### config.mk
export PLATFORM = asap7
export DESIGN_NAME = textlcd_responder
export DESIGN_NICKNAME = d
export VERILOG_FILES = /design/src/rtl/textlcd_pkg.sv /design/src/rtl/textlcd_ddram.sv /design/src/rtl/textlcd_responder.sv
export SDC_FILE = /design/constraint.sdc
export NUM_CORES = 1
export LEC_CHECK = 0
export ABC_AREA = 1
export BUFFER_PORTS_ARGS = -buffer_cell BUFx4_ASAP7_75t_R
export CAP_MARGIN = 20
export CORE_MARGIN = 1
export CORE_UTILIZATION = 57
export CORNER = TC
export DETAILED_ROUTE_END_ITERATION = 10
export PLACE_DENSITY = 0.77
export SLEW_MARGIN = 20
export SYNTH_ARGS = -nofsm -noshare
export SYNTH_HDL_FRONTEND = slang
export SYNTH_HIERARCHICAL = 1
export SYNTH_MINIMUM_KEEP_SIZE = 0
export SYNTH_SLANG_ARGS = --single-unit
### constraint.sdc
# times in ps, capacitances in fF
create_clock -name clk -period 375 [get_ports clk]
set_clock_uncertainty 10 [all_clocks]
set_input_delay 0 -clock clk [delete_from_list [all_inputs] [get_ports clk]]
set_output_delay 0 -clock clk [all_outputs]
set_load 1 [all_outputs]
### src/rtl/textlcd_pkg.sv
// Shared definitions for the text LCD responder: state codes, instruction bit map, address helpers.
// Pure combinational helpers, no latency; no flow control.
// Callers must only step AC or map AC to a DDRAM cell through these functions.
package textlcd_pkg;

    localparam logic [1:0] ST_IDLE  = 2'd0;
    localparam logic [1:0] ST_BUSY  = 2'd1;
    localparam logic [1:0] ST_CLEAR = 2'd2;

    // Instruction opcode is the highest set bit of the byte.
    localparam int INS_SET_DDRAM = 7;
    localparam int INS_SET_CGRAM = 6;
    localparam int INS_FUNC      = 5;
    localparam int INS_SHIFT     = 4;
    localparam int INS_DISP      = 3;
    localparam int INS_ENTRY     = 2;
    localparam int INS_HOME      = 1;
    localparam int INS_CLEAR     = 0;
    localparam int FUNC_N        = 3;
    localparam int DISP_D        = 2;
    localparam int ENTRY_I       = 1;

    localparam logic [7:0] BLANK      = 8'h20;
    localparam logic [6:0] LINE0_BASE = 7'h00;
    localparam logic [6:0] LINE1_BASE = 7'h40;
    localparam logic [6:0] LINE0_LAST = 7'h27;
    localparam logic [6:0] LINE1_LAST = 7'h67;
    localparam logic [6:0] ONE_LAST   = 7'h4F;

    typedef struct packed {
        logic       vld;
        logic [4:0] idx;
    } cell_t;

    function automatic logic [6:0] ac_next(input logic [6:0] a, input logic inc, input logic two);
        logic [6:0] r;
        r = inc ? a + 7'd1 : a - 7'd1;
        if (two) begin
            if (inc && a == LINE0_LAST)       r = LINE1_BASE;
            else if (inc && a == LINE1_LAST)  r = LINE0_BASE;
            else if (!inc && a == LINE1_BASE) r = LINE0_LAST;
            else if (!inc && a == LINE0_BASE) r = LINE1_LAST;
        end else begin
            if (inc && a == ONE_LAST)         r = LINE0_BASE;
            else if (!inc && a == LINE0_BASE) r = ONE_LAST;
        end
        return r;
    endfunction

    // Only the first 16 columns of each line are backed by storage.
    function automatic cell_t ac_to_index(input logic [6:0] a);
        cell_t c;
        c.vld = (a[5:4] == 2'b00);
        c.idx = {a[6], a[3:0]};
        return c;
    endfunction

endpackage

### src/rtl/textlcd_ddram.sv
// 32x8 display RAM: one write port, combinational bus read, registered checker read.
// Bus read 0 cycles, checker read 1 cycle (read-before-write on same index).
// No flow control; a write is taken every cycle we is high.
module textlcd_ddram (
    input  logic       clk,
    input  logic       we,
    input  logic [4:0] waddr,
    input  logic [7:0] wdat,
    input  logic [4:0] bus_addr,
    output logic [7:0] bus_dat,
    input  logic [4:0] rd_addr,
    output logic [7:0] rd_dat
);

    logic [7:0] mem [0:31];

    always_ff @(posedge clk) begin
        if (we) begin
            mem[waddr] <= wdat;
        end
        rd_dat <= mem[rd_addr];
    end

    assign bus_dat = mem[bus_addr];

endmodule

### src/rtl/textlcd_responder.sv
// Panel-side model of the 8-bit text LCD bus: instruction decode, DDRAM, AC and busy flag.
// Strobe commits 3 clk after lcd_e falls; read data valid while synced E is high.
// Strobes arriving while not idle are dropped and flagged with a one-cycle cmd_err.
module textlcd_responder
    import textlcd_pkg::*;
#(
    parameter int BUSY_CYCLES = 4,
    parameter int HOME_CYCLES = 40
) (
    input  logic       clk,
    input  logic       resetn,
    input  logic       lcd_e,
    input  logic       lcd_rs,
    input  logic       lcd_rw,
    input  logic [7:0] lcd_data_in,
    output logic [7:0] lcd_data_out,
    output logic       lcd_data_oe,
    output logic       busy,
    output logic       disp_on,
    output logic [6:0] ac,
    output logic       cmd_err,
    input  logic [4:0] rd_addr,
    output logic [7:0] rd_char
);

    localparam int CNT_MAX = (BUSY_CYCLES > HOME_CYCLES) ? BUSY_CYCLES : HOME_CYCLES;
    localparam int CNT_W   = $clog2(CNT_MAX + 1);

    logic             e_s1, e_s2, e_d;
    logic             cap_rs, cap_rw;
    logic [7:0]       cap_dat;
    logic [1:0]       state;
    logic [CNT_W-1:0] cnt;
    logic [4:0]       fill_idx;
    logic             incr, two_line;
    logic             strobe, accept, clearing, rd_drive;
    cell_t            ac_cell;
    logic [7:0]       bus_dat;
    logic             mem_we;
    logic [4:0]       mem_waddr;
    logic [7:0]       mem_wdat;

    assign strobe    = e_d & ~e_s2;
    assign accept    = strobe & (state == ST_IDLE);
    assign clearing  = (state == ST_CLEAR);
    assign busy      = (state != ST_IDLE);
    assign ac_cell   = ac_to_index(ac);
    assign mem_we    = clearing | (accept & cap_rs & ~cap_rw & ac_cell.vld);
    assign mem_waddr = clearing ? fill_idx : ac_cell.idx;
    assign mem_wdat  = clearing ? BLANK : cap_dat;
    // e_s1 is next cycle's synced E, so the registered drive lines up with it.
    assign rd_drive  = e_s1 & lcd_rw;

    textlcd_ddram u_ddram (
        .clk      (clk),
        .we       (mem_we),
        .waddr    (mem_waddr),
        .wdat     (mem_wdat),
        .bus_addr (ac_cell.idx),
        .bus_dat  (bus_dat),
        .rd_addr  (rd_addr),
        .rd_dat   (rd_char)
    );

    always_ff @(posedge clk) begin
        if (resetn) begin
            e_s1 <= 1'b0;
            e_s2 <= 1'b0;
            e_d  <= 1'b0;
        end else begin
            e_s1 <= lcd_e;
            e_s2 <= e_s1;
            e_d  <= e_s2;
        end
    end

    always_ff @(posedge clk) begin
        if (e_s2) begin
            cap_rs  <= lcd_rs;
            cap_rw  <= lcd_rw;
            cap_dat <= lcd_data_in;
        end
    end

    always_ff @(posedge clk) begin
        if (resetn) begin
            lcd_data_oe  <= 1'b0;
            lcd_data_out <= 8'h00;
        end else begin
            lcd_data_oe <= rd_drive;
            if (!rd_drive)   lcd_data_out <= 8'h00;
            else if (lcd_rs) lcd_data_out <= ac_cell.vld ? bus_dat : BLANK;
            else             lcd_data_out <= {busy, ac};
        end
    end

    always_ff @(posedge clk) begin
        if (resetn) begin
            state    <= ST_CLEAR;
            fill_idx <= '0;
            cnt      <= '0;
            ac       <= '0;
            disp_on  <= 1'b0;
            incr     <= 1'b1;
            two_line <= 1'b1;
            cmd_err  <= 1'b0;
        end else begin
            cmd_err <= strobe & (state != ST_IDLE);
            case (state)
                ST_IDLE: begin
                    if (accept) begin
                        if (cap_rw) begin
                            if (cap_rs) ac <= ac_next(ac, incr, two_line);
                        end else if (cap_rs) begin
                            ac    <= ac_next(ac, incr, two_line);
                            state <= ST_BUSY;
                            cnt   <= CNT_W'(BUSY_CYCLES - 1);
                        end else begin
                            state <= ST_BUSY;
                            cnt   <= CNT_W'(BUSY_CYCLES - 1);
                            if (cap_dat[INS_SET_DDRAM])      ac <= cap_dat[6:0];
                            else if (cap_dat[INS_SET_CGRAM]) begin end
                            else if (cap_dat[INS_FUNC])      two_line <= cap_dat[FUNC_N];
                            else if (cap_dat[INS_SHIFT])     begin end
                            else if (cap_dat[INS_DISP])      disp_on <= cap_dat[DISP_D];
                            else if (cap_dat[INS_ENTRY])     incr <= cap_dat[ENTRY_I];
                            else if (cap_dat[INS_HOME]) begin
                                ac  <= '0;
                                cnt <= CNT_W'(HOME_CYCLES - 1);
                            end else if (cap_dat[INS_CLEAR]) begin
                                state    <= ST_CLEAR;
                                fill_idx <= '0;
                            end
                        end
                    end
                end
                ST_BUSY: begin
                    if (cnt == '0) state <= ST_IDLE;
                    else           cnt   <= cnt - 1'b1;
                end
                ST_CLEAR: begin
                    if (fill_idx == 5'd31) begin
                        ac    <= '0;
                        incr  <= 1'b1;
                        state <= ST_IDLE;
                    end else begin
                        fill_idx <= fill_idx + 5'd1;
                    end
                end
                default: state <= ST_IDLE;
            endcase
        end
    end

endmodule

==> out/qor.yml, run 1 <==
regArea_um2: 90.4
whs_ps: 4.44
fin_crit_sh: 0.987
multi_input_area_um2: 180
grt_max_degree: 57
drc: 0
clk_pin_slew_ps: 19
syn_to_final_growth_pct: 5.54
slowest_delay_ps: 66
grt-ovfl-total: 0
reg2regPathDepth: 12
cts_sinks: 310
synth_top_cell_area_share: 0.296
power.density_mw_per_mm2: 8410
hpwl_mm: 4.84
rr_startpoint: "ac[0]"
gr-usage-all-layers: 0.131
final_nets: 2734
ioPinCount: 45
crit_buf_inv: 4
dr_total_vias: 22012
drt_first_pass_iters: 4
reg2reg_slack_ps: 5
cp_top_family: "compound AO/OA/AOI/OAI gates"
max_slew_margin: 0.500
core_area_um2: 530
die_x_um: 25.2
outcome: "finished clean"
numCtsBuffers: 19
dr.first_iter.drc_count: 480
diodes: 0
endpoint: "lcd_data_out[7]"
grt_pass1_wl_mm: 10.7
syn-instance-count: 2651
synth_cell_types: 41
h-tree-depth: 1
drive_gt1_frac: 0.156
setup_violations: 0
placed_area_um2: 306
fin_crit_ps: 370
drv_cap: 0
ys_top_cells_by_area: "DFFHQNx1 (30%), NAND2x1 (15%), AOI21x1 (12%)"
cts_buffer_depth: 3
finalHoldViolCount: 0
hold_path.class: "primary input to register"
ys_ff_latch: 310
insertion_delay_ps: 93
initial_core_util: 0.577
wl_per_cell_um: 2.43
root_buffer: "BUFx8"
critical_path_class: "register to register"
cp.arrival_ps: 447
synth.net_count: 2670
rows: 85
postSynthAreaPerCell_um2: 0.115
place.gp.congestion: 0.585
critPathLaunchType: "register"
fin_area_um2: 323
totalWireLength_mm: 7.05
worst_pin_slew_ps: 160
irDropWorstVdd_mv: 3.76
io_buffers: 44
syn_area_um2: 306
ant_nets: 0
startpoint: "ac[0]"
fmax_ghz: 2.70
cp-end-kind: "register"
slew_viol_final: 0
fill_cells: 2741
rr_endpoint: "lcd_data_out[7]"
p_leak_nw: 319
cp_cell_sequence: "INVx4 > BUFx10 > BUFx6f > NAND2x1 > AOI21x1 > OAI21x1 > AOI21x1 > OAI21x1 > NAND2x1 > AO21x1 > OA211x2 > BUFx2"
crit_cells: 12
die_y_um: 25.2
seq_area_frac_synth: 0.296
yosysTopAreaCell: "DFFHQNx1"
grt_pass1_vias: 20033
viasPerCell: 7.60
required_ps: 452
cts_tree: "done"
rsz0062_at_grt: "yes"
fp.dieArea_um2: 633
yosys_warnings: 33
async_reset_ff_frac: 0
synth_flop_cell: "DFFHQNx1"
worst_path_max_delay_cell: "DFFHQNx1"
cp_max_fo: 27
-- where the power goes --
part | internal [W] | switching, W
logic | 0.000251 | 0.000446
registers | 0.00114 | 0.0000407
clock network | 0.000466 | 0.000373
-- worst min path at each step --
stage                from                 to  slack (ps)  cells after the start
2_1_floorplan      resetn               e_s2         -13                      1
3_3_place_gp        lcd_e               e_s1          22                      2
3_5_place_dp        lcd_e               e_s1          22                      2
5_1_grt        rd_addr[2]  u_ddram/rd_dat[6]           2                      7
6_report       rd_addr[2]  u_ddram/rd_dat[6]           4                      7
4_1_cts        rd_addr[2]  u_ddram/rd_dat[6]         0.3                      7
-- synth_stat cells (4+ instances only) --
cell type / number
AND2x2: 20
AND3x1: 14
AND3x2: 7
AND4x1: 4
AO21x1: 272
AO21x2: 11
AOI21x1: 327
BUFx12f: 11
BUFx2: 43
BUFx3: 61
BUFx4f: 20
BUFx5: 13
BUFx6f: 31
DFFHQNx1: 310
INVx1: 322
INVx2: 15
INVx4: 4
NAND2x1: 541
NAND2x2: 43
NAND3x1: 5
NOR2x1: 307
OA211x2: 8
OA21x2: 22
OAI21x1: 193
OR2x2: 4
OR3x1: 10
XOR2x2: 7
-- flip-flops by register name, indices dropped and copies added, names as in the netlist --
name	count
ac	7
cap_dat	8
cap_rs	1
cap_rw	1
cmd_err	1
cnt	6
disp_on	1
e_d	1
e_s1	1
e_s2	1
fill_idx	5
incr	1
lcd_data_oe	1
lcd_data_out	8
state	2
two_line	1
u_ddram/mem	256
u_ddram/rd_dat	8
-- cell type report --
class	instances	share of cell area
timing repair buffer	225	0.0712
clock buffer	29	0.0251
sequential	310	0.280
multi-input combinational	1817	0.557
inverter	342	0.0486
tap	170	0.0154
clock inverter	5	0.00230
-- cells in the final DEF (no fill, tap or decap), types with 5 or more instances in the layout --
cell type	instances
NAND2x1	542
AOI21x1	327
INVx1	311
DFFHQNx1	309
NOR2x1	307
AO21x1	272
OAI21x1	193
BUFx2	75
BUFx6f	55
BUFx3	48
NAND2x2	43
BUFx4	43
INVx2	22
OA21x2	22
AND2x2	20
BUFx16f	16
AND3x1	14
AO21x2	11
OR3x1	10
OA211x2	8
AND3x2	7
XOR2x2	7
BUFx10	7
INVx4	5
NAND3x1	5
-- metal layers --
metal  track usage  routed length [µm]  vias up
M7               0                   0        -
M6               0                   0        0
M5          0.0176                 127        0
M4          0.0220                 746       97
M3           0.296                3770     1338
M2           0.295                2400    12103
M1               -                   -     8474
-- worst register-to-register path, stage by stage, from the launching register on --
cell      delay, ps
DFFHQNx1         66
INVx4            15
BUFx10           33
BUFx6f           44
NAND2x1          32
AOI21x1          15
OAI21x1          20
AOI21x1          14
OAI21x1          24
NAND2x1          16
AO21x1           22
OA211x2          34
BUFx2            19
-- logic make-up after synthesis --
kind of cell    after synthesis  share of synthesized area
fa+ha+maj                     1                   0.000667
compound gates              838                      0.292
flops                       310                      0.296
buf+inv                     525                      0.117
simple gates                967                      0.290
xor+xnor                     10                    0.00524
-- stage by stage --
stage / power (W) / worst slack [ps] / setup TNS (ps) / std cells / utilization
2_1_floorplan: 0.00178 / -2.84 / -14.2 / 2651 / -
3_3_place_gp: 0.00187 / 13.4 / 0 / 2769 / 0.576
3_5_place_dp: 0.00188 / 11.0 / 0 / 2769 / 0.576
4_1_cts: 0.00270 / 4.15 / 0 / 2877 / 0.603
5_1_grt: 0.00277 / -3.85 / -6.71 / 2898 / 0.609
6_report: 0.00271 / 4.73 / 0 / 2898 / 0.609
-- repair_timing --
| action | CTS | global route |
|---|---|---|
| setup buffers | 0 | 20 |
| setup endpoints to repair | 0 | 129 |
| resized for setup | 0 | 4 |
| hold buffers | 74 | 0 |
| hold endpoints to repair | 54 | 0 |
No activity file was read; power rests on OpenSTA's default activity.
==> run 2, diff against run 1 <==
- ABC_AREA: 1 -> default
- SLEW_MARGIN: 20 -> default
==> out/qor.yml, run 2 <==
outcome: "complete, but fails checks"
violations: "setup timing"
switchingPower_w: 0.000618
drv_cap: 0
ioPinCount: 45
viasPerCell: 8.47
fmax_ghz: 2.66
grt_max_degree: 101
wl_m2_mm: 2.20
finalHoldViolCount: 0
fp.dieArea_um2: 536
final_cell_mix: "NAND2x1 (396), DFFHQNx1 (309), OA211x2 (261), INVx1 (187), AO21x1 (165)"
setup_violations: 1
slowest_delay_ps: 74
synth_compound_area_frac: 0.273
synth.net_count: 2140
rsz0062_at_grt: "yes"
p_clk_frac: 0.326
p_leak_nw: 278
async_reset_ff_frac: 0
syn-instance-count: 2121
netlist_top_cells_count: "NAND2x1 (405), DFFHQNx1 (310), OA211x2 (261)"
clk_pin_slew_ps: 16
rr_startpoint: "ac[1]"
cpMostUsedCell: "OA21x2"
worst_pin_slew_ps: 231
cp_max_fo: 22
root_buffer: "BUFx4"
die_x_um: 23.1
seqPwrFrac: 0.503
drt_first_pass_iters: 6
hp-start: "rd_addr[1]"
drive_gt1_frac: 0.360
cts_setup_buffers: 0
fin_crit_ps: 376
diodes: 0
cp_top_family: "compound AO/OA/AOI/OAI gates"
dr_total_vias: 20061
grt_pass1_wl_mm: 9.54
cts_tree: "done"
yosys_warnings: 33
critPathLaunchType: "register"
worst_path_max_delay_cell: "DFFHQNx2"
rows: 78
grt_pass1_vias: 17515
seq_area_frac_synth: 0.355
ant_nets: 0
numCtsBuffers: 39
cp_cell_sequence: "INVx8 > BUFx6f > NAND2x1 > OA211x2 > OR3x1 > AO33x2 > AO221x1 > OA21x2 > OA21x2"
ys_ff_latch: 310
syn_to_final_growth_pct: 7.20
cts_sinks: 310
hpwl_mm: 4.27
place.gp.congestion: 0.605
power.density_mw_per_mm2: 8810
yosysTopAreaCell: "DFFHQNx1"
h-tree-depth: 2
startpoint: "ac[1]"
max_slew_margin: 0.279
insertion_delay_ps: 102
pre_cts_slack_ps: 9.60
slew_viol_final: 0
initial_core_util: 0.573
synth_top_cell_area_share: 0.355
largest_reg_flops: 256
combinationalPowerShare: 0.171
ys_top_cells_by_area: "DFFHQNx1 (35%), NAND2x1 (14%), OA211x2 (12%)"
synth-xor-area-share: 0.00315
cts_buffer_depth: 3
fin_area_um2: 273
fin_ws_ps: -1.10
synth_cell_types: 44
internal_power_w: 0.00179
gr-usage-all-layers: 0.140
netSwitchingFraction: 0.257
wl_m3_mm: 3.17
synth_most_common_cell: "NAND2x1"
drc: 0
grt-ovfl-total: 0
fin_setup_tns_ps: -1.10
core_area_um2: 445
dr.first_iter.drc_count: 616
io_buffers: 44
crit_buf_inv: 2
die_y_um: 23.1
hold_path.class: "primary input to register"
fin_crit_sh: 1.00
irDropWorstVdd_mv: 3.28
synth_flop_cell: "DFFHQNx1"
required_ps: 459
synth_fa_ha_area_frac: 0.000801
cp.arrival_ps: 460
yosys.area_share.simple: 0.276
whs_ps: 12.6
synth_comb_area_leader: "simple AND/OR/NAND/NOR gates"
totalWireLength_mm: 6.38
syn_area_um2: 255
total_power_w: 0.00241
final_common_cell: "NAND2x1"
final_nets: 2208
critical_path_class: "register to register"
largest-register: "u_ddram/mem"
wl_per_cell_um: 2.69
cp-end-kind: "register"
wl_m4_um: 780
placed_area_um2: 258
postSynthAreaPerCell_um2: 0.120
-- run 2: per-stage QoR --
stage | std cells | utilization
final | 2368 | 0.615
after global routing | 2368 | 0.615
after CTS | 2368 | 0.614
after detailed placement | 2223 | 0.580
after global placement | 2223 | 0.580
after floorplan | 2121 | -
-- run 2: tightest hold or removal path, delay by kind of cell --
kind                   cells  cell delay, ps
buffers and inverters      1              17
AOI/OAI and AO/OA          3              82
and+or+nand+nor            1              14
-- run 2: final timing paths --
check / end / slack (ps) / cells after the start
min: u_ddram/rd_dat[2] / 13 / 5
max reg2reg: lcd_data_out[5] / -1 / 9
min reg2reg: e_s2 / 45 / 1
max: lcd_data_out[5] / -1 / 9
-- run 2: layer usage --
layer	track usage	part of all wire	vias to the layer above
M1	-	-	7464
M2	0.320	0.34	10900
M3	0.293	0.50	1529
M4	0.0303	0.12	168
M5	0.0394	0.037	0
M6	0	0	0
M7	0	0	-
-- run 2: cell families (layout without fill, tap and decap cells) --
group / count (synthesis) / in the layout
flip-flops: 310 / 310
AND/OR/NAND/NOR: 789 / 789
XOR/XNOR: 5 / 5
AO/OA/AOI/OAI: 645 / 645
adder cells (fa/ha/maj): 1 / 1
buffers and inverters: 371 / 462
-- run 2: power by group through the flow --
stage / combinational, W / clock [W] / sequential, W
detailed placement: 0.000384 / 0 / 0.00124
floorplan: 0.000340 / 0 / 0.00123
global route: 0.000425 / 0.000819 / 0.00121
global placement: 0.000380 / 0 / 0.00124
finish: 0.000411 / 0.000785 / 0.00121
CTS: 0.000403 / 0.000785 / 0.00121
-- run 2: repair_timing --
item                                   CTS  global route
setup endpoints to repair                0            36
hold buffers                            81             0
endpoints found under the hold margin   51             0
gates resized for setup                  0             9
-- run 2: final cells by class --
class                   count  area (µm²)
fillers                  2234         171
clock buffers              63        8.89
inverters                 195        8.86
well taps                 156        4.55
repair buffers            203        18.9
clock inverters             1       0.102
multi-input cells        1440         142
flip-flops and latches    310        90.4
==> run 3, diff against run 2 <==
- CAP_MARGIN: 20 -> 10
- PLACE_DENSITY: 0.77 -> 0.79
- SYNTH_HIERARCHICAL: 1 -> default
- SYNTH_MINIMUM_KEEP_SIZE: 0 -> default
==> out/qor.yml, run 3 <==
place.gp.congestion: 0.613
cp_top_family: "simple AND/OR/NAND/NOR gates"
finalHoldViolCount: 0
wl_m2_mm: 2.15
p_clk_frac: 0.276
fill_cells: 2340
cp.arrival_ps: 426
drc: 0
totalWireLength_mm: 6.34
io_buffers: 44
ant_nets: 0
cpMostUsedCell: "OR4x1"
synth_most_common_cell: "NAND2x1"
irDropWorstVdd_mv: 6.85
seqPwrFrac: 0.491
synth_top_cell_area_share: 0.345
cp_max_fo: 16
routed.top_layer: "M5"
netlist_top_cells_count: "NAND2x1 (446), DFFHQNx1 (315), OA21x2 (254)"
syn-instance-count: 2239
fin_setup_tns_ps: 0
synth_flop_cell: "DFFHQNx1"
internal_power_w: 0.00191
final_nets: 2276
wl_m4_um: 914
netSwitchingFraction: 0.281
cts_tree: "done"
die_y_um: 23.6
largest_reg_flops: 256
numCtsBuffers: 18
cts_setup_buffers: 0
syn_to_final_growth_pct: 5.14
drive_gt1_frac: 0.346
cts_buffer_depth: 3
syn_area_um2: 267
pre_cts_slack_ps: 19.5
worst_pin_slew_ps: 131
rows: 79
worst_path_max_delay_cell: "OA33x2"
async_reset_ff_frac: 0
max_slew_margin: 0.591
h-tree-depth: 1
drt_first_pass_iters: 6
slowest_delay_ps: 70
final_common_cell: "NAND2x1"
fin_crit_sh: 0.969
fmax_ghz: 2.75
synth.net_count: 2258
viasPerCell: 8.34
fin_crit_ps: 364
core_area_um2: 461
rsz0062_at_grt: "no"
cp_cell_sequence: "AND2x4 > INVx5 > OR4x1 > OA33x2 > OR4x1 > BUFx6f > NAND2x1 > OA21x2"
switchingPower_w: 0.000747
cp-end-kind: "register"
synth_cell_types: 40
fin_ws_ps: 11.4
slew_viol_final: 0
setup_violations: 0
ys_ff_latch: 315
yosys_warnings: 1
clk_pin_slew_ps: 16
critPathLaunchType: "register"
outcome: "finished clean"
grt_pass1_vias: 17751
combinationalPowerShare: 0.232
ys_top_cells_by_area: "DFFHQNx1 (34%), NAND2x1 (15%), OA211x2 (10%)"
die_x_um: 23.6
grt_pass1_wl_mm: 9.56
crit_buf_inv: 2
fp.dieArea_um2: 558
drv_cap: 0
hold_path.class: "primary input to register"
reg2reg_slack_ps: 11
wl_per_cell_um: 2.61
seq_area_frac_synth: 0.345
final_cell_mix: "NAND2x1 (446), DFFHQNx1 (313), OA21x2 (254), OA211x2 (232), INVx1 (204)"
power.density_mw_per_mm2: 9490
insertion_delay_ps: 91
ioPinCount: 45
dr_total_vias: 20215
p_leak_nw: 289
yosysTopAreaCell: "DFFHQNx1"
grt_max_degree: 65
largest-register: "u_ddram.mem"
hpwl_mm: 4.34
gr-usage-all-layers: 0.133
diodes: 0
critical_path_class: "register to register"
postSynthAreaPerCell_um2: 0.119
root_buffer: "BUFx8"
wl_m3_mm: 3.14
cts_sinks: 315
required_ps: 438
initial_core_util: 0.579
grt-ovfl-total: 0
dr.first_iter.drc_count: 650
run 3: worst reg2reg max path: cells and delay by family (launching register included):
family | cells | stage delay [ps]
compound gates | 2 | 94
buf+inv | 2 | 34
flops | 1 | 61
simple gates | 4 | 149
run 3: layer usage:
| metal | track usage | vias up |
|---|---|---|
| M1 | - | 7644 |
| M2 | 0.310 | 10850 |
| M3 | 0.279 | 1584 |
| M4 | 0.0346 | 137 |
| M5 | 0.0199 | 0 |
| M6 | 0 | 0 |
| M7 | 0 | - |
run 3: path summary, 6_finish.rpt:
path                                           end     start  cells past startpoint
worst min register to register                e_s2      e_s1                      1
worst max-delay path            u_ddram.mem[22][2]  state[0]                      8
worst min-delay path                        cap_rs    lcd_rs                      6
worst max register to register  u_ddram.mem[22][2]  state[0]                      8
run 3: final cells by class:
type,count,area [µm²],area share
clock buffers,25,6.68,0.0238
repair buffers,207,20.5,0.0730
flip-flops and latches,315,91.9,0.328
inverters,206,9.11,0.0325
well taps,158,4.61,0.0164
clock inverters,5,0.437,0.00156
multi-input cells,1509,147,0.525
run 3: metrics by stage:
step	hold slack, ps	util	power [W]	instance area (µm²)	std cells
after global placement	20.7	0.582	0.00193	268	2328
after detailed placement	20.8	0.582	0.00193	268	2328
final	5.72	0.608	0.00266	280	2425
after global routing	1.55	0.608	0.00272	280	2425
after CTS	0.327	0.608	0.00265	280	2425
after floorplan	-5.21	-	0.00186	267	2239
run 3: kinds of logic after synthesis:
group | Yosys count | synth area share
AOI/OAI and AO/OA | 718 | 0.285
xor gates and xnor gates | 7 | 0.00421
adders and majority gates | 1 | 0.000766
buffers and inverters | 415 | 0.104
DFF | 315 | 0.345
and+or+nand+nor | 783 | 0.262
run 3: what timing repair did:
item / 4_1_cts / 5_1_grt
hold buffers: 67 / 0
gates resized for setup: 0 / 0
endpoints found under the hold margin: 53 / 0
run 3: power groups by stage:
stage / registers (W) / clock network (W) / logic (W)
floorplan: 0.00133 / 0 / 0.000528
global placement: 0.00134 / 0 / 0.000587
detailed placement: 0.00134 / 0 / 0.000593
CTS: 0.00131 / 0.000734 / 0.000611
global route: 0.00131 / 0.000763 / 0.000641
finish: 0.00131 / 0.000734 / 0.000618
